This run uses the IHP SG13G2 PDK with a modified .lib file. The gates' delay, capacitance and power values were changed, so the results differ from those of the original IHP SG13G2. The other PDK files (.lef, .gds, wire RC) are unchanged.

**config.mk**
```make
export PLATFORM = ihp-sg13g2
export DESIGN_NAME = pipe_stall_ctrl_flat
export DESIGN_NICKNAME = d
export VERILOG_FILES = /design/src/rtl/pipe_pkg.sv /design/src/rtl/pipe_stall_ctrl_if.sv /design/src/rtl/pipe_stall_ctrl_hazard_detect.sv /design/src/rtl/pipe_stall_ctrl.sv /design/src/flat_wrapper.sv
export SDC_FILE = /design/constraint.sdc
export NUM_CORES = 1
export LEC_CHECK = 0
export BUFFER_PORTS_ARGS = -buffer_cell sg13g2_buf_4
export CAP_MARGIN = 10
export CORE_AREA = 18 18 107 145
export DETAILED_ROUTE_END_ITERATION = 16
export DIE_AREA = 0 0 125 163
export LIB_FILES = /design/modified/sg13g2_stdcell_typ_1p20V_25C.lib
export PLACE_DENSITY = 0.68
export RECOVER_POWER = 100
export SLEW_MARGIN = 10
export SYNTH_ARGS = -nofsm -noshare
export SYNTH_HDL_FRONTEND = slang
export SYNTH_SLANG_ARGS = --single-unit
```
**constraint.sdc**
```tcl
create_clock -name clk -period 1.7 [get_ports clk]
set_input_delay 0.255 -clock clk [delete_from_list [all_inputs] [get_ports clk]]
set_output_delay 0.255 -clock clk [all_outputs]
set_load 0.1 [all_outputs]
```
**src/rtl/pipe_pkg.sv**
```systemverilog
// Shared types and constants for the pipeline stall controller.
// Optional feature macro: FORWARD_EN (see hazard_detect).
package pipe_pkg;

   // Memory wait-state FSM states
   typedef enum logic {
      MS_IDLE = 1'b0,
      MS_BUSY = 1'b1
   } mem_state_e;

   localparam int REG_W = 5;
   localparam logic [REG_W-1:0] ZERO_REG = '0;

endpackage

```
**src/rtl/pipe_stall_ctrl_if.sv**
```systemverilog
// Pipeline-side signal bundle for the stall controller: hazard/memory
// status coming in, per-stage hold/flush strobes going out.
// Optional feature macro: FORWARD_EN (affects the controller, not this bundle).
interface pipe_stall_ctrl_if #(
   parameter int REG_W = pipe_pkg::REG_W
);
   logic [REG_W-1:0] id_src1;
   logic [REG_W-1:0] id_src2;
   logic             id_src2_valid;
   logic [REG_W-1:0] exe_dest;
   logic             exe_wb_en;
   logic             exe_mem_r_en;
   logic [REG_W-1:0] mem_dest;
   logic             mem_wb_en;
   logic             mem_r_en;
   logic             mem_w_en;
   logic             br_taken;

   logic             pc_hold;
   logic             if_id_hold;
   logic             id_exe_hold;
   logic             id_exe_flush;
   logic             if_id_flush;
   logic             exe_mem_hold;
   logic             mem_wb_flush;
   logic             mem_done;
   logic [31:0]      stall_cycles;

   // Pipeline datapath side
   modport master (
      output id_src1, id_src2, id_src2_valid, exe_dest, exe_wb_en, exe_mem_r_en,
             mem_dest, mem_wb_en, mem_r_en, mem_w_en, br_taken,
      input  pc_hold, if_id_hold, id_exe_hold, id_exe_flush, if_id_flush,
             exe_mem_hold, mem_wb_flush, mem_done, stall_cycles
   );

   // Stall controller side
   modport slave (
      input  id_src1, id_src2, id_src2_valid, exe_dest, exe_wb_en, exe_mem_r_en,
             mem_dest, mem_wb_en, mem_r_en, mem_w_en, br_taken,
      output pc_hold, if_id_hold, id_exe_hold, id_exe_flush, if_id_flush,
             exe_mem_hold, mem_wb_flush, mem_done, stall_cycles
   );
endinterface

```
**src/rtl/pipe_stall_ctrl_hazard_detect.sv**
```systemverilog
// Combinational data-hazard detection between ID and the EXE/MEM stages.
// Optional feature macro: FORWARD_EN. With forwarding only a load in EXE
// can stall ID; without it any pending write to a source register stalls.
module hazard_detect
   import pipe_pkg::*;
#(
   parameter int REG_W = pipe_pkg::REG_W
) (
   input  logic [REG_W-1:0] id_src1,
   input  logic [REG_W-1:0] id_src2,
   input  logic             id_src2_valid,
   input  logic [REG_W-1:0] exe_dest,
   input  logic             exe_wb_en,
   input  logic             exe_mem_r_en,
   input  logic [REG_W-1:0] mem_dest,
   input  logic             mem_wb_en,
   output logic             hazard
);
   logic exe_match;
   logic mem_match;
   logic lu;

   // Destination matches a register actually read by ID; register 0 never matches
   always_comb begin
      exe_match = (exe_dest != REG_W'(ZERO_REG)) &&
                  ((exe_dest == id_src1) || (id_src2_valid && (exe_dest == id_src2)));
      mem_match = (mem_dest != REG_W'(ZERO_REG)) &&
                  ((mem_dest == id_src1) || (id_src2_valid && (mem_dest == id_src2)));
      lu        = exe_mem_r_en && exe_wb_en && exe_match;
`ifdef FORWARD_EN
      // Forwarding covers everything except data still coming back from memory
      hazard    = lu || (1'b0 && mem_wb_en && mem_match);
`else
      // No forwarding: any in-flight write to a source register must drain
      hazard    = lu || (exe_wb_en && exe_match) || (mem_wb_en && mem_match);
`endif
   end

endmodule

```
**src/rtl/pipe_stall_ctrl.sv**
```systemverilog
// Central hazard/stall controller for the 5-stage pipeline: memory wait-state
// FSM, hold/flush priority mux and a saturating stall-cycle counter.
// Optional feature macro: FORWARD_EN (selects the hazard rule in hazard_detect).
module pipe_stall_ctrl
   import pipe_pkg::*;
#(
   parameter int MEM_WAIT = 4,
   parameter int REG_W    = pipe_pkg::REG_W
) (
   input  logic          clk,
   input  logic          rst,
   pipe_stall_ctrl_if.slave bus
);
   localparam int CNT_W = $clog2(MEM_WAIT) + 1;
   localparam logic [CNT_W-1:0] LAST_CNT = CNT_W'(MEM_WAIT - 1);

   mem_state_e       state_q;
   logic [CNT_W-1:0] cnt_q;
   logic [31:0]      stall_cycles_q;
   logic [31:0]      stall_cycles_d;
   logic             mem_op;
   logic             mem_stall;
   logic             mem_done_c;
   logic             hazard;
   logic             pc_hold_c;

   hazard_detect #(.REG_W(REG_W)) u_hazard (
      .id_src1       (bus.id_src1),
      .id_src2       (bus.id_src2),
      .id_src2_valid (bus.id_src2_valid),
      .exe_dest      (bus.exe_dest),
      .exe_wb_en     (bus.exe_wb_en),
      .exe_mem_r_en  (bus.exe_mem_r_en),
      .mem_dest      (bus.mem_dest),
      .mem_wb_en     (bus.mem_wb_en),
      .hazard        (hazard)
   );

   // Decode stall/done for the current access phase from FSM state
   always_comb begin
      mem_op     = bus.mem_r_en || bus.mem_w_en;
      mem_stall  = 1'b0;
      mem_done_c = 1'b0;
      case (state_q)
         MS_IDLE: begin
            if (mem_op) begin
               if (MEM_WAIT == 1) mem_done_c = 1'b1;
               else               mem_stall  = 1'b1;
            end
         end
         MS_BUSY: begin
            if (cnt_q < LAST_CNT) mem_stall  = 1'b1;
            else                  mem_done_c = 1'b1;
         end
         default: ;
      endcase
   end

   // Memory wait-state FSM: counts the cycles of one SRAM access
   always_ff @(posedge clk) begin
      if (rst) begin
         state_q <= MS_IDLE;
         cnt_q   <= '0;
      end else begin
         case (state_q)
            MS_IDLE: begin
               if (mem_op && (MEM_WAIT > 1)) begin
                  state_q <= MS_BUSY;
                  cnt_q   <= CNT_W'(1);
               end
            end
            MS_BUSY: begin
               if (cnt_q == LAST_CNT) begin
                  state_q <= MS_IDLE;
                  cnt_q   <= '0;
               end else begin
                  cnt_q   <= cnt_q + CNT_W'(1);
               end
            end
            default: begin
               state_q <= MS_IDLE;
               cnt_q   <= '0;
            end
         endcase
      end
   end

   // Priority mux: memory stall freezes everything, then branch squash, then hazard bubble
   always_comb begin
      pc_hold_c        = 1'b0;
      bus.if_id_hold   = 1'b0;
      bus.id_exe_hold  = 1'b0;
      bus.id_exe_flush = 1'b0;
      bus.if_id_flush  = 1'b0;
      bus.exe_mem_hold = 1'b0;
      bus.mem_wb_flush = 1'b0;
      bus.mem_done     = 1'b0;
      if (!rst) begin
         bus.mem_done = mem_done_c;
         if (mem_stall) begin
            pc_hold_c        = 1'b1;
            bus.if_id_hold   = 1'b1;
            bus.id_exe_hold  = 1'b1;
            bus.exe_mem_hold = 1'b1;
            bus.mem_wb_flush = 1'b1;
         end else if (bus.br_taken) begin
            bus.if_id_flush  = 1'b1;
            bus.id_exe_flush = 1'b1;
         end else if (hazard) begin
            pc_hold_c        = 1'b1;
            bus.if_id_hold   = 1'b1;
            bus.id_exe_flush = 1'b1;
         end
      end
      bus.pc_hold = pc_hold_c;
   end

   // Next value of the saturating stall counter
   always_comb begin
      stall_cycles_d = stall_cycles_q;
      if (pc_hold_c && (stall_cycles_q != 32'hFFFF_FFFF))
         stall_cycles_d = stall_cycles_q + 32'd1;
   end

   // Stall-cycle performance counter
   always_ff @(posedge clk) begin
      if (rst) stall_cycles_q <= '0;
      else     stall_cycles_q <= stall_cycles_d;
   end

   assign bus.stall_cycles = stall_cycles_q;

endmodule
```
**src/flat_wrapper.sv**
```systemverilog
// flat-port wrapper written by rule: the top's interface ports become plain ports
module pipe_stall_ctrl_flat import pipe_pkg::*;
#(
   parameter int MEM_WAIT = 4,
   parameter int REG_W    = pipe_pkg::REG_W
)
  (clk, rst, bus_id_src1, bus_id_src2, bus_id_src2_valid, bus_exe_dest, bus_exe_wb_en, bus_exe_mem_r_en, bus_mem_dest, bus_mem_wb_en, bus_mem_r_en, bus_mem_w_en, bus_br_taken, bus_pc_hold, bus_if_id_hold, bus_id_exe_hold, bus_id_exe_flush, bus_if_id_flush, bus_exe_mem_hold, bus_mem_wb_flush, bus_mem_done, bus_stall_cycles);
  pipe_stall_ctrl_if #(.REG_W(REG_W)) bus_i ();
  input  logic clk;
  input  logic rst;
  input wire logic [$bits(bus_i.id_src1)-1:0] bus_id_src1;
  input wire logic [$bits(bus_i.id_src2)-1:0] bus_id_src2;
  input wire logic [$bits(bus_i.id_src2_valid)-1:0] bus_id_src2_valid;
  input wire logic [$bits(bus_i.exe_dest)-1:0] bus_exe_dest;
  input wire logic [$bits(bus_i.exe_wb_en)-1:0] bus_exe_wb_en;
  input wire logic [$bits(bus_i.exe_mem_r_en)-1:0] bus_exe_mem_r_en;
  input wire logic [$bits(bus_i.mem_dest)-1:0] bus_mem_dest;
  input wire logic [$bits(bus_i.mem_wb_en)-1:0] bus_mem_wb_en;
  input wire logic [$bits(bus_i.mem_r_en)-1:0] bus_mem_r_en;
  input wire logic [$bits(bus_i.mem_w_en)-1:0] bus_mem_w_en;
  input wire logic [$bits(bus_i.br_taken)-1:0] bus_br_taken;
  output wire logic [$bits(bus_i.pc_hold)-1:0] bus_pc_hold;
  output wire logic [$bits(bus_i.if_id_hold)-1:0] bus_if_id_hold;
  output wire logic [$bits(bus_i.id_exe_hold)-1:0] bus_id_exe_hold;
  output wire logic [$bits(bus_i.id_exe_flush)-1:0] bus_id_exe_flush;
  output wire logic [$bits(bus_i.if_id_flush)-1:0] bus_if_id_flush;
  output wire logic [$bits(bus_i.exe_mem_hold)-1:0] bus_exe_mem_hold;
  output wire logic [$bits(bus_i.mem_wb_flush)-1:0] bus_mem_wb_flush;
  output wire logic [$bits(bus_i.mem_done)-1:0] bus_mem_done;
  output wire logic [$bits(bus_i.stall_cycles)-1:0] bus_stall_cycles;
  assign bus_i.id_src1 = bus_id_src1;
  assign bus_i.id_src2 = bus_id_src2;
  assign bus_i.id_src2_valid = bus_id_src2_valid;
  assign bus_i.exe_dest = bus_exe_dest;
  assign bus_i.exe_wb_en = bus_exe_wb_en;
  assign bus_i.exe_mem_r_en = bus_exe_mem_r_en;
  assign bus_i.mem_dest = bus_mem_dest;
  assign bus_i.mem_wb_en = bus_mem_wb_en;
  assign bus_i.mem_r_en = bus_mem_r_en;
  assign bus_i.mem_w_en = bus_mem_w_en;
  assign bus_i.br_taken = bus_br_taken;
  assign bus_pc_hold = bus_i.pc_hold;
  assign bus_if_id_hold = bus_i.if_id_hold;
  assign bus_id_exe_hold = bus_i.id_exe_hold;
  assign bus_id_exe_flush = bus_i.id_exe_flush;
  assign bus_if_id_flush = bus_i.if_id_flush;
  assign bus_exe_mem_hold = bus_i.exe_mem_hold;
  assign bus_mem_wb_flush = bus_i.mem_wb_flush;
  assign bus_mem_done = bus_i.mem_done;
  assign bus_stall_cycles = bus_i.stall_cycles;
  pipe_stall_ctrl #(.MEM_WAIT(MEM_WAIT), .REG_W(REG_W)) u_core (.clk(clk), .rst(rst), .bus(bus_i));
endmodule
```
**ihp-sg13g2_excerpts/config.mk**
```make
# From ihp-sg13g2/config.mk (excerpt)
# The design's config.mk overrides what is set with ?=.
export DONT_USE_CELLS += \
sg13g2_lgcp_1 \
sg13g2_sighold \
sg13g2_slgcp_1 \
sg13g2_dfrbp_2
export CORE_MARGIN ?= 17.5
export PLACE_DENSITY ?= 0.65
export MIN_ROUTING_LAYER    ?= Metal2
export MAX_ROUTING_LAYER    ?= Metal5
```
**ihp-sg13g2_excerpts/tech.lef**
```lef
# From ihp-sg13g2/lef/sg13g2_tech.lef (excerpt)
LAYER Metal1
  TYPE ROUTING ;
  DIRECTION HORIZONTAL ;
  PITCH 0.42 ;
  WIDTH 0.16 ;
END Metal1
LAYER Metal2
  TYPE ROUTING ;
  DIRECTION VERTICAL ;
  PITCH 0.48 ;
  WIDTH 0.20 ;
END Metal2
LAYER Metal3
  TYPE ROUTING ;
  DIRECTION HORIZONTAL ;
  PITCH 0.42 ;
  WIDTH 0.20 ;
END Metal3
LAYER Metal4
  TYPE ROUTING ;
  DIRECTION VERTICAL ;
  PITCH 0.48 ;
  WIDTH 0.20 ;
END Metal4
LAYER Metal5
  TYPE ROUTING ;
  DIRECTION HORIZONTAL ;
  PITCH 0.42 ;
  WIDTH 0.20 ;
END Metal5
# From ihp-sg13g2/lef/sg13g2_stdcell.lef (excerpt)
SITE CoreSite
  CLASS CORE ;
  SIZE 0.48 BY 3.78 ;
END CoreSite
```
**ihp-sg13g2_excerpts/setRC.tcl**
```tcl
# From ihp-sg13g2/setRC.tcl (excerpt)
# kohm/um and pF/um, for estimates until the routed wires are extracted.
set_layer_rc -layer Metal2 -resistance 2.53519E-03 -capacitance 1.69121E-04
set_layer_rc -layer Metal3 -resistance 1.54329E-03 -capacitance 1.82832E-04
set_layer_rc -layer Metal4 -resistance 6.31424E-04 -capacitance 1.66454E-04
set_layer_rc -layer Metal5 -resistance 6.84051E-04 -capacitance 8.57431E-05
set_wire_rc -signal -resistance 2.07259E-03 -capacitance 1.73072E-04
set_wire_rc -clock -resistance 2.48603E-03 -capacitance 1.44812E-04
```
**ihp-sg13g2_excerpts/modified/cells.lib**
```liberty
/* Modified .lib (not the original IHP SG13G2 values) */
/* Excerpt of the modified library that the flow read. It holds, for a selection of cell families,
   the type with the most total area after synthesis. Some cells of the worst setup path after
   layout are included. Some of that path's arcs have their delay table, with only the index points
   near the path's slews and loads. Of an arc's conditions, only those that set its delay on the
   path are kept. Further tables are examples, with their first few index points only. Other cells,
   attributes and tables are omitted. */
/* /design/modified/sg13g2_stdcell_typ_1p20V_25C.lib (modified) */
library (sg13g2_stdcell_typ_1p20V_25C) {
  delay_model : table_lookup;
  capacitive_load_unit (1,pf);
  leakage_power_unit : "1pW";
  time_unit : "1ns";
  voltage_unit : "1V";
  nom_voltage : 1.2;
  power_lut_template (POWER_7x7ds1) {
    variable_1 : input_transition_time;
    variable_2 : total_output_net_capacitance;
  }
  lu_table_template (TIMING_DELAY_7x7ds1) {
    variable_1 : input_net_transition;
    variable_2 : total_output_net_capacitance;
  }
  power_lut_template (passive_POWER_7x1ds1) {
    variable_1 : input_transition_time;
  }
  cell (sg13g2_a21oi_1) {
    area : 9.072;
    cell_leakage_power : 307.943;
    pin (Y) {
      direction : "output";
      function : "!((A1*A2)+B1)";
      timing () {
        related_pin : "A1";
        timing_sense : negative_unate;
        timing_type : combinational;
        cell_rise (TIMING_DELAY_7x7ds1) {
          index_1 ("0.0186, 0.0966, 0.174");
          index_2 ("0.001, 0.0234, 0.039");
          values ( \
            "0.0333062, 0.126879, 0.190803", \
            "0.0515799, 0.149925, 0.214149", \
            "0.061583, 0.169301, 0.234343" \
          );
        }
      }
    }
    pin (A1) {
      direction : "input";
      capacitance : 0.00289336;
      rise_capacitance : 0.00286648;
      fall_capacitance : 0.00292024;
    }
    pin (A2) {
      direction : "input";
      capacitance : 0.00292751;
      rise_capacitance : 0.00297199;
      fall_capacitance : 0.00288303;
    }
    pin (B1) {
      direction : "input";
      capacitance : 0.00276316;
      rise_capacitance : 0.00283085;
      fall_capacitance : 0.00269548;
    }
  }
  cell (sg13g2_and4_1) {
    area : 14.5152;
    cell_leakage_power : 217.23;
    pin (X) {
      direction : "output";
      function : "(A*B*C*D)";
      timing () {
        related_pin : "C";
        timing_sense : positive_unate;
        timing_type : combinational;
        cell_rise (TIMING_DELAY_7x7ds1) {
          index_1 ("0.0966, 0.174, 0.3294");
          index_2 ("0.0234, 0.039");
          values ( \
            "0.190567, 0.225555", \
            "0.208064, 0.243147", \
            "0.236653, 0.272007" \
          );
        }
      }
    }
    pin (A) {
      direction : "input";
      capacitance : 0.0031281;
      rise_capacitance : 0.00311045;
      fall_capacitance : 0.00314574;
    }
    pin (B) {
      direction : "input";
      capacitance : 0.00329444;
      rise_capacitance : 0.00333994;
      fall_capacitance : 0.00324893;
    }
    pin (C) {
      direction : "input";
      capacitance : 0.00328837;
      rise_capacitance : 0.00334616;
      fall_capacitance : 0.00323058;
    }
    pin (D) {
      direction : "input";
      capacitance : 0.00329888;
      rise_capacitance : 0.00336913;
      fall_capacitance : 0.00322861;
    }
  }
  cell (sg13g2_buf_1) {
    area : 7.2576;
    cell_leakage_power : 207.396;
    pin (X) {
      direction : "output";
      function : "A";
      timing () {
        related_pin : "A";
        timing_sense : positive_unate;
        timing_type : combinational;
        cell_rise (TIMING_DELAY_7x7ds1) {
          index_1 ("0.0186, 0.0966");
          index_2 ("0.001, 0.0234");
          values ( \
            "0.0342936, 0.0795673", \
            "0.0572523, 0.102967" \
          );
        }
      }
    }
    pin (A) {
      direction : "input";
      capacitance : 0.00276134;
      rise_capacitance : 0.00279713;
      fall_capacitance : 0.00272554;
    }
  }
  cell (sg13g2_dfrbpq_1) {
    area : 48.9888;
    cell_leakage_power : 1434.55;
    pin (Q) {
      direction : "output";
      function : "IQ";
      timing () {
        related_pin : "CLK";
        timing_sense : non_unate;
        timing_type : rising_edge;
        cell_rise (TIMING_DELAY_7x7ds1) {
          index_1 ("0.0186, 0.0966");
          index_2 ("0.001, 0.0234, 0.039, 0.0648");
          values ( \
            "0.176633, 0.250358, 0.299305, 0.380518", \
            "0.219088, 0.293463, 0.342541, 0.42335" \
          );
        }
      }
    }
    pin (CLK) {
      direction : "input";
      capacitance : 0.00329592;
      rise_capacitance : 0.00353353;
      fall_capacitance : 0.00301871;
      internal_power () {
        rise_power (passive_POWER_7x1ds1) {
          index_1 ("0.0186, 0.0966");
          values ( \
            "0.00927931, 0.00895482" \
          );
        }
      }
    }
    pin (D) {
      direction : "input";
      capacitance : 0.00168935;
      rise_capacitance : 0.00167734;
      fall_capacitance : 0.00170137;
    }
    pin (RESET_B) {
      direction : "input";
      capacitance : 0.00605313;
      rise_capacitance : 0.00606494;
      fall_capacitance : 0.00604327;
    }
    ff (IQ,IQN) {
      clear : "RESET_B'";
      clocked_on : "CLK";
      next_state : "D";
    }
  }
  cell (sg13g2_inv_1) {
    area : 5.4432;
    cell_leakage_power : 127.896;
    pin (Y) {
      direction : "output";
      function : "!(A)";
      timing () {
        related_pin : "A";
        timing_sense : negative_unate;
        timing_type : combinational;
        cell_rise (TIMING_DELAY_7x7ds1) {
          index_1 ("0.0186, 0.0966, 0.174");
          index_2 ("0.001, 0.0234");
          values ( \
            "0.0211816, 0.0874438", \
            "0.0410284, 0.1312", \
            "0.0509431, 0.165861" \
          );
        }
      }
    }
    pin (A) {
      direction : "input";
      capacitance : 0.00352696;
      rise_capacitance : 0.00359062;
      fall_capacitance : 0.00346332;
    }
  }
  cell (sg13g2_mux2_1) {
    area : 18.144;
    cell_leakage_power : 509.922;
    pin (X) {
      direction : "output";
      function : "(!S*A0)+(S*A1)";
      timing () {
        related_pin : "S";
        timing_sense : negative_unate;
        timing_type : combinational;
        when : "(A0 * !A1)";
        cell_fall (TIMING_DELAY_7x7ds1) {
          index_1 ("0.0186, 0.0966");
          index_2 ("0.001, 0.0234");
          values ( \
            "0.0942528, 0.139185", \
            "0.116955, 0.161838" \
          );
        }
      }
      internal_power () {
        related_pin : "S";
        rise_power (POWER_7x7ds1) {
          index_1 ("0.0186, 0.0966, 0.174");
          index_2 ("0.001, 0.0234, 0.039");
          values ( \
            "0.00608144, 0.00633644, 0.00635486", \
            "0.00602024, 0.00626231, 0.00630144", \
            "0.00599933, 0.00619397, 0.00623524" \
          );
        }
      }
    }
    pin (A0) {
      direction : "input";
      capacitance : 0.00278055;
      rise_capacitance : 0.00282301;
      fall_capacitance : 0.00273808;
    }
    pin (A1) {
      direction : "input";
      capacitance : 0.00288461;
      rise_capacitance : 0.0029269;
      fall_capacitance : 0.00284232;
    }
    pin (S) {
      direction : "input";
      capacitance : 0.00505031;
      rise_capacitance : 0.00509659;
      fall_capacitance : 0.00500403;
    }
  }
  cell (sg13g2_nand3_1) {
    area : 9.072;
    pin (Y) {
      direction : "output";
      function : "!(A*B*C)";
      timing () {
        related_pin : "C";
        timing_sense : negative_unate;
        timing_type : combinational;
        cell_fall (TIMING_DELAY_7x7ds1) {
          index_1 ("0.0186, 0.0966, 0.174");
          index_2 ("0.001, 0.0234, 0.039");
          values ( \
            "0.0462924, 0.155936, 0.231209", \
            "0.0671432, 0.181248, 0.256925", \
            "0.0809101, 0.202648, 0.279322" \
          );
        }
      }
    }
    pin (A) {
      direction : "input";
      capacitance : 0.00264939;
      rise_capacitance : 0.00268248;
      fall_capacitance : 0.0026163;
    }
    pin (B) {
      direction : "input";
      capacitance : 0.00276873;
      rise_capacitance : 0.00286572;
      fall_capacitance : 0.00267174;
    }
    pin (C) {
      direction : "input";
      capacitance : 0.00274084;
      rise_capacitance : 0.00285223;
      fall_capacitance : 0.00262944;
    }
  }
  cell (sg13g2_nand4_1) {
    area : 10.8864;
    cell_leakage_power : 229.845;
    pin (Y) {
      direction : "output";
      function : "!(A*B*C*D)";
    }
    pin (A) {
      direction : "input";
      capacitance : 0.00264135;
      rise_capacitance : 0.00267027;
      fall_capacitance : 0.00261241;
    }
    pin (B) {
      direction : "input";
      capacitance : 0.00276951;
      rise_capacitance : 0.00285842;
      fall_capacitance : 0.00268059;
    }
    pin (C) {
      direction : "input";
      capacitance : 0.00278674;
      rise_capacitance : 0.00288735;
      fall_capacitance : 0.00268614;
    }
    pin (D) {
      direction : "input";
      capacitance : 0.00275939;
      rise_capacitance : 0.00287157;
      fall_capacitance : 0.00264723;
    }
  }
  cell (sg13g2_nor2_1) {
    area : 7.2576;
    cell_leakage_power : 220.577;
    pin (Y) {
      direction : "output";
      function : "!(A+B)";
    }
    pin (A) {
      direction : "input";
      capacitance : 0.00279743;
      rise_capacitance : 0.00277121;
      fall_capacitance : 0.00282365;
    }
    pin (B) {
      direction : "input";
      capacitance : 0.00268554;
      rise_capacitance : 0.00275335;
      fall_capacitance : 0.00261771;
    }
  }
  cell (sg13g2_nor2b_2) {
    area : 12.7008;
    pin (Y) {
      direction : "output";
      function : "!(A+!B_N)";
      timing () {
        related_pin : "B_N";
        timing_sense : positive_unate;
        timing_type : combinational;
        cell_rise (TIMING_DELAY_7x7ds1) {
          index_1 ("0.0186, 0.0966, 0.174");
          index_2 ("0.001, 0.0468");
          values ( \
            "0.04792, 0.130529", \
            "0.0711162, 0.153797", \
            "0.0865163, 0.169681" \
          );
        }
      }
    }
    pin (A) {
      direction : "input";
      capacitance : 0.00521792;
      rise_capacitance : 0.00536174;
      fall_capacitance : 0.0050741;
    }
    pin (B_N) {
      direction : "input";
      capacitance : 0.00246603;
      rise_capacitance : 0.00250702;
      fall_capacitance : 0.00242505;
    }
  }
  cell (sg13g2_nor3_1) {
    area : 9.072;
    pin (Y) {
      direction : "output";
      function : "!(A+B+C)";
      timing () {
        related_pin : "C";
        timing_sense : negative_unate;
        timing_type : combinational;
        cell_rise (TIMING_DELAY_7x7ds1) {
          index_1 ("0.0966, 0.174");
          index_2 ("0.001, 0.0234");
          values ( \
            "0.0487561, 0.174045", \
            "0.0588026, 0.192545" \
          );
        }
      }
    }
    pin (A) {
      direction : "input";
      capacitance : 0.0027701;
      rise_capacitance : 0.00273252;
      fall_capacitance : 0.00280767;
    }
    pin (B) {
      direction : "input";
      capacitance : 0.00278048;
      rise_capacitance : 0.00277164;
      fall_capacitance : 0.00278933;
    }
    pin (C) {
      direction : "input";
      capacitance : 0.00266686;
      rise_capacitance : 0.00273809;
      fall_capacitance : 0.00259563;
    }
  }
  cell (sg13g2_o21ai_1) {
    area : 9.072;
    cell_leakage_power : 216.554;
    pin (Y) {
      direction : "output";
      function : "!((A1+A2)*B1)";
      timing () {
        related_pin : "A1";
        timing_sense : negative_unate;
        timing_type : combinational;
        cell_rise (TIMING_DELAY_7x7ds1) {
          index_1 ("0.0186, 0.0966, 0.174");
          index_2 ("0.001, 0.0234");
          values ( \
            "0.0407733, 0.136412", \
            "0.0581625, 0.15618", \
            "0.0694692, 0.173097" \
          );
        }
      }
    }
    pin (A1) {
      direction : "input";
      capacitance : 0.00397843;
      rise_capacitance : 0.00408773;
      fall_capacitance : 0.00386913;
    }
    pin (A2) {
      direction : "input";
      capacitance : 0.00394191;
      rise_capacitance : 0.0041625;
      fall_capacitance : 0.00372132;
    }
    pin (B1) {
      direction : "input";
      capacitance : 0.00378736;
      rise_capacitance : 0.00389355;
      fall_capacitance : 0.00368118;
    }
  }
  cell (sg13g2_or3_1) {
    area : 12.7008;
    cell_leakage_power : 232.873;
    pin (X) {
      direction : "output";
      function : "(A+B+C)";
      timing () {
        related_pin : "A";
        timing_sense : positive_unate;
        timing_type : combinational;
        cell_rise (TIMING_DELAY_7x7ds1) {
          index_1 ("0.0186, 0.0966, 0.174");
          index_2 ("0.001, 0.0234, 0.039");
          values ( \
            "0.0613286, 0.125587, 0.167112", \
            "0.10017, 0.164803, 0.20629", \
            "0.126577, 0.192248, 0.233698" \
          );
        }
      }
    }
    pin (A) {
      direction : "input";
      capacitance : 0.00347627;
      rise_capacitance : 0.00349045;
      fall_capacitance : 0.0034621;
    }
    pin (B) {
      direction : "input";
      capacitance : 0.00338702;
      rise_capacitance : 0.00343627;
      fall_capacitance : 0.00333778;
    }
    pin (C) {
      direction : "input";
      capacitance : 0.00322013;
      rise_capacitance : 0.00334918;
      fall_capacitance : 0.00309109;
    }
  }
  cell (sg13g2_tiehi) {
    area : 7.2576;
    cell_leakage_power : 128.907;
    pin (L_HI) {
      direction : "output";
      function : "1";
    }
  }
  cell (sg13g2_xor2_1) {
    area : 14.5152;
    cell_leakage_power : 474.98;
    pin (X) {
      direction : "output";
      function : "(A^B)";
      timing () {
        related_pin : "A";
        timing_sense : non_unate;
        timing_type : combinational;
        cell_rise (TIMING_DELAY_7x7ds1) {
          index_1 ("0.0186, 0.0966");
          index_2 ("0.001, 0.0234");
          values ( \
            "0.04933, 0.16016", \
            "0.0733653, 0.187964" \
          );
        }
      }
      internal_power () {
        related_pin : "B";
        rise_power (POWER_7x7ds1) {
          index_1 ("0.0186, 0.0966, 0.174");
          index_2 ("0.001, 0.0234");
          values ( \
            "0.00608567, 0.00572708", \
            "0.00548886, 0.00544131", \
            "0.00535556, 0.0053737" \
          );
        }
      }
    }
    pin (A) {
      direction : "input";
      capacitance : 0.00545801;
      rise_capacitance : 0.00552297;
      fall_capacitance : 0.00539304;
    }
    pin (B) {
      direction : "input";
      capacitance : 0.00487883;
      rise_capacitance : 0.00495593;
      fall_capacitance : 0.00480173;
    }
  }
}
```
The following results are with the modified .lib, not the original.
# After elaboration in Yosys (flattened, before gate mapping)

Cells that the tools add are included.

Bits in registers: 36
Latch bits: 0
Bits in writable memories: 0
ROM bits: 0
Input bits: 29
Output and inout bits: 40
Logic and storage cells: 53
Memories kept: 0

Add/sub/neg operators: 2
Multiply operators: 0
Divide/modulo/power cells: 0
Magnitude comparators: 1
Equal/unequal tests: 7
Shifts and indexed selects: 0
Mux-type cells: 23
Bitwise operators: 1
Reductions and logical operators: 16

Operator list:

| kind                                                                    | count |
|---|---|
| 32-bit by 1-bit adder with 32-bit output, second input constant         | 1 |
| 32-bit inequality test, second input constant                           | 1 |
| 5-bit equality test                                                     | 4 |
| 1-bit 2-to-1 mux                                                        | 18 |
| 5-bit nonzero test                                                      | 2 |
| 1-bit logical AND                                                       | 9 |
| 3-bit 2-to-1 mux                                                        | 2 |
| 3-bit one-hot mux with 2 select lines                                   | 1 |
| 1-bit logical OR                                                        | 5 |
| 1-bit one-hot mux with 2 select lines                                   | 2 |
| 3-bit by 1-bit adder with 3-bit output, second input constant           | 1 |
| 3-bit by 2-bit equality test with 1-bit output, second input constant   | 1 |
| 3-bit by 2-bit < comparator with 1-bit output, second input constant    | 1 |
| 2-bit by 1-bit inequality test with 1-bit output, second input constant | 1 |
| 1-bit inverter                                                          | 1 |

# Logic depth before layout (Yosys ltp)

Depth in word-level cells: 12
Mapped depth: 9
Mapped depth without buffers: 8

# Modules after synthesis

From an unflattened synthesis, not the netlist that was laid out.

Cells, all modules: 293
Area, all modules: 4,385.3 um2

By module, submodules not included:

| module          | instances | cells an instance | area each (um2) | sequential area each (um2) |
|---|---|---|---|---|
| pipe_stall_ctrl | 1         | 258               | 3,933.5         | 1,763.6 |
| hazard_detect   | 1         | 35                | 451.8           | 0.0 |

# Worst setup path after synthesis

OpenSTA, ideal clock, no wires.

Path kind: flip-flop to output port
Start: register u_core.state_q
End: output port bus_pc_hold
Arrival time: 1,518 ps
Required time: 1,445 ps
Slack: -73 ps
Cell stages (with the launch flop): 7
Buffers on the path: 2
Path through: dfrbpq_1 -> or3_1 -> and3_1 -> nor3_1 -> inv_1 -> buf_1 -> buf_1

Cells in the longest elaborated chain, start to end: 4

Ends and longest elaborated chain:

| item                                      | RTL line              | RTL |
|---|---|---|
| from (decl)                               | pipe_stall_ctrl.sv:17 | `mem_state_e state_q;` |
| from (signal assigned)                    | pipe_stall_ctrl.sv:62 | `state_q <= MS_IDLE;` |
| from (signal assigned)                    | pipe_stall_ctrl.sv:68 | `state_q <= MS_BUSY;` |
| from (signal assigned)                    | pipe_stall_ctrl.sv:74 | `state_q <= MS_IDLE;` |
| 1-bit inverter                            | pipe_stall_ctrl.sv:44 | `case (state_q)` |
| 1-bit one-hot mux with 2 select lines (*) | pipe_stall_ctrl.sv:44 |  |
| 1-bit 2-to-1 mux (*) (2 in series)        | -                     |  |
| to (decl)                                 | flat_wrapper.sv:22    | `output wire logic [$bits(bus_i.pc_hold)-1:0] bus_pc_hold;` |

Every way passes the cells marked *; elsewhere a longest branch is shown, timed or not.

# Final worst setup path

Start: register u_core.stall_cycles_q[1], in the netlist u_core.bus.stall_cycles[1]
End: register u_core.stall_cycles_q[25], in the netlist u_core.bus.stall_cycles[25]

Cells in the longest elaborated chain, start to end: 2
Elaborated cells between the ends (all ways): 3
Classes of those cells: 1 x add/sub; 1 x eq/ne; 1 x reduce/logical

Ends and longest elaborated chain:

| item                                                                             | RTL line               | RTL |
|---|---|---|
| from (decl)                                                                      | pipe_stall_ctrl.sv:19  | `logic [31:0] stall_cycles_q;` |
| from (signal assigned)                                                           | pipe_stall_ctrl.sv:128 | `else stall_cycles_q <= stall_cycles_d;` |
| branches (longest 2 deep; another with 32-bit by 1-bit adder with 32-bit output) | -                      |  |

Several ways; the timed one is not identified.
A chain may end at the register's enable or synchronous reset.

# Use of the excerpt's cells after synthesis

Cells by type:

| cell type        | count | area of all instances (um2) |
|---|---|---|
| dfrbpq_1         | 36    | 1,763.6 |
| mux2_1           | 17    | 308.4 |
| xor2_1           | 18    | 261.3 |
| nor2_1           | 26    | 188.7 |
| o21ai_1          | 20    | 181.4 |
| nor3_1           | 16    | 145.2 |
| a21oi_1          | 15    | 136.1 |
| and4_1           | 8     | 116.1 |
| buf_1            | 14    | 101.6 |
| nand4_1          | 9     | 98.0 |
| inv_1            | 13    | 70.8 |
| or3_1            | 5     | 63.5 |
| nand3_1          | 5     | 45.4 |
| nor2b_2          | 1     | 12.7 |
| tiehi            | 1     | 7.3 |
| other types (17) | 72    | 769.2 |
| total            | 276   | 4,269.2 |

# Worst setup path after layout, arc by arc

Extracted parasitics: loads include the wires, and delays are computed at the effective capacitance, not at the whole load.

Path kind: flip-flop to flip-flop
Clock arrival at the launching flip-flop: 0.1532 ns

Arcs:

| cell type | timing arc | edges      | wire delay to the input (ns) | slew at the input (ns) | output load (pF) | cell delay (ns) |
|---|---|---|---|---|---|---|
| dfrbpq_1  | CLK->Q     | rise->rise | 0.0000                       | 0.0268                 | 0.0349           | 0.2907 |
| nand4_1   | D->Y       | rise->fall | 0.0006                       | 0.1660                 | 0.0124           | 0.1776 |
| nor4_1    | B->Y       | fall->rise | 0.0001                       | 0.1404                 | 0.0173           | 0.2086 |
| and4_1    | C->X       | rise->rise | 0.0002                       | 0.2055                 | 0.0314           | 0.2314 |
| nor2b_2   | B_N->Y     | rise->rise | 0.0008                       | 0.1116                 | 0.0261           | 0.1193 |
| nand3_1   | C->Y       | rise->fall | 0.0004                       | 0.0752                 | 0.0158           | 0.1358 |
| nor3_1    | C->Y       | fall->rise | 0.0002                       | 0.1247                 | 0.0060           | 0.0813 |
| mux2_1    | S->X       | rise->fall | 0.0001                       | 0.0757                 | 0.0031           | 0.1151 |

Arrival time: 1.5154 ns
Required time: 1.7284 ns
Slack: 0.2130 ns

The following results are with the modified .lib, not the original.
==> impl_results.md <==
- Design Power: 1.55 mW
- WHS Endpoint: u_core.state_q
- Layout area overhead: 25.5%
- Synth area leader: dfrbpq_1
- Hold wc startpoint: bus_mem_w_en
- Metal4 routed WL: 184 um
- R2r setup slk: 210 ps
- Post-DP HPWL: 7210 um
- First-pass GRT wire length: 14,200 um
- Skew final: 5.35 ps
- Worst Path Buf+Inv: 0
- Root buf cell: buf_4
- Crit Path Class: flop to flop
- Die Area: 0.0204 sq mm
- Clock insertion delay at the later pin of the skew report: 160 ps
- Well-Tap Cells: 0
- Minimum clock period: 1490 ps
- Die Height: 163 um
- Via count: 2,175
- IO Port Bufs: 67
- Site Rows: 33
- All-layer global routing usage: 0.0635
- CP endpoint kind: flop
- WP data arrival: 1520 ps
- Share of cells above drive strength 1: 0.104
- Clk sinks: 36
- Max Cap Viol: 0
- Core area: 0.0110 sq mm
- Via/cell ratio: 5.53
- Routed Antenna Nets: 0
- Die X: 125 um
- Setup Viol. Count Final: 0
- Final-report max-slew violation count: 0
- Length of routed Metal3 wiring: 3680 um
- Syn Area/Cell: 15.5 sq um
- Post-CTS Hold Buffers: 0
- Period utilization: 0.875
- Power Dens Cells: 288 mW/mm^2
- Hold WS: 253 ps
- Synth area leaders: dfrbpq_1 (41%), mux2_1 (7.2%), xor2_1 (6.1%)
- Initial antenna violation count: 0
- Critical-path maximum fanout: 7
- Final Core Density: 0.486
- Worst reg2reg path depth: 7
- H-tree levels: 3
- # DRC: 0
- Clock-pin slew on the worst setup and hold paths: 30 ps
- Initial Util: 0.388
- Achievable Freq: 0.672 GHz
- Top cell type's share of synthesized area: 0.413
- Sequential area share after synthesis: 0.413
- Peak VDD IR: 1310 uV
- Setup Buffers After CTS: 0
- CTS Buffer Depth: 2
- Mapped cell area: 0.00427 sq mm
- Diode count: 0
- Delay-heaviest family, CP: simple AND/OR/NAND/NOR gates
- Worst slew pin tran: 301 ps
- Unrepaired setup endpoints after global routing: false
- Synth Register Bits: 36
- TritonCTS Buffers: 9
- Total grt overflow: 0
- Nets: 420
- GPL Wtd Cong: 0.577
- Reg-to-Reg Start: u_core.bus.stall_cycles[1]
- Metal2 wire length: 4920 um
- Resized Gates After CTS: 0
- Unique masters post-synth: 32
- Pleak: 831 nW
- Largest net degree at the start of global routing: 9
- I/O pin total: 69
- Drt total wl: 8780 um
- Slowest cell on crit path: dfrbpq_1
- Tightest Hold Check Type: input pin to flop
- Crit path launch type: flop
- CP cell instances: nand4_1, nor4_1, and4_1, nor2b_2, nand3_1, nor3_1, mux2_1
- Status: complete, no violations
- Synth warnings: 1
- Routed WL per cell: 22.3 um
- Max_slew headroom: 0.880
- CTS tree: built
- Setup_tns: 0 ps
- CP max stage delay: 290 ps
- Pins over their fanout limit: 0
- Number of global-route vias before repair: 2,264
- CP required: 1730 ps
- TritonRoute pass-1 iters: 4
- Synth Instances: 276
- Final hold vios: 0
- Critical R2R Capture: u_core.bus.stall_cycles[25]
- Hold path cells: 3
- Iteration-0 DRC count of the detailed router: 87
==> metal layers <==
| metal | track usage | up-vias | part of all wire |
|---|---|---|---|
| Metal1 | - | 1193 | - |
| Metal2 | 0.174 | 952 | 0.56 |
| Metal3 | 0.0904 | 30 | 0.42 |
| Metal4 | 0.000700 | 0 | 0.021 |
| Metal5 | 0 | - | 0 |
==> how the worst max path moves through the flow <==
stage                                           from                     endpoint  cells past startpoint
after floorplan                       u_core.state_q                  bus_pc_hold                      6
after global placement                  bus_mem_r_en   u_core.bus.stall_cycles[1]                      9
after detailed placement                bus_mem_r_en   u_core.bus.stall_cycles[1]                      9
after CTS                             u_core.state_q               bus_if_id_hold                      6
after global routing      u_core.bus.stall_cycles[0]  u_core.bus.stall_cycles[24]                      7
final                     u_core.bus.stall_cycles[1]  u_core.bus.stall_cycles[25]                      7
==> layout by cell type (no fill, tap or decap), drive strengths merged <==
cell type	instances
or3	6
xor2	18
and4	10
mux2	17
a221oi	2
tiehi	36
inv	17
nand3b	4
a21oi	15
or4	2
a22oi	2
or2	1
xnor2	2
and2	8
a21o	1
nand4	9
nor2	26
dfrbpq	36
nand2b	2
nor4	6
buf	93
nand2	13
and3	8
nor3	16
o21ai	20
nand3	5
nor2b	18
==> final cells by class <==
type,count,area (sq um)
clock buffer,9,131
clock inverter,4,21.8
fill,676,5660
inverter,13,70.8
multi-input combinational,211,2290
sequential,36,1760
tie,36,261
timing repair buffer,84,820
==> tightest hold or removal path, delay by kind of cell <==
family | cells | cell delay [ps]
buffers and inverters | 1 | 40
AND/OR/NAND/NOR | 2 | 80
==> per-stage QoR <==
| stage | area (sq um) | std cells | worst slack, ps |
|---|---|---|---|
| 4_1_cts | 5650 | 393 | 195 |
| 6_report | 5360 | 393 | 213 |
| 2_1_floorplan | 4530 | 311 | 60.4 |
| 3_5_place_dp | 5500 | 380 | 277 |
| 5_1_grt | 5360 | 393 | 66.6 |
| 3_3_place_gp | 5500 | 380 | 316 |
==> synthesized netlist by cell type <==
library cell / count
dfrbpq_1: 36
nor2_1: 26
o21ai_1: 20
xor2_1: 18
mux2_1: 17
nor2b_1: 17
nor3_1: 16
a21oi_1: 15
buf_1: 14
inv_1: 13
nand2_1: 13
nand4_1: 9
and2_1: 8
and3_1: 8
and4_1: 8
nand3_1: 5
nor4_1: 5
or3_1: 5
nand3b_1: 4
a221oi_1: 2
a22oi_1: 2
and4_2: 2
nand2b_1: 2
or4_1: 2
xnor2_1: 2
a21o_1: 1
buf_8: 1
nor2b_2: 1
nor4_2: 1
or2_1: 1
or3_2: 1
tiehi: 1
==> registers in the layout, indices dropped and copies added, names as in the netlist <==
register                 cells
u_core.bus.stall_cycles     32
u_core.state_q               1
u_core.cnt_q                 3
==> kinds of logic (layout without fill, tap and decap cells) <==
family | Yosys count | after routing | share of synthesized area
compound gates | 40 | 40 | 0.0892
buf+inv | 28 | 110 | 0.0459
simple gates | 134 | 134 | 0.310
mux | 17 | 17 | 0.0722
other cells | 1 | 36 | 0.00170
flops | 36 | 36 | 0.413
xor+xnor | 20 | 20 | 0.0680
==> report_power, final <==
part	internal (mW)	switching, mW
registers	0.972	0.00741
logic	0.0551	0.134
clock network	0.150	0.225
total	1.18	0.367
No activity file was read; power rests on OpenSTA's default activity.
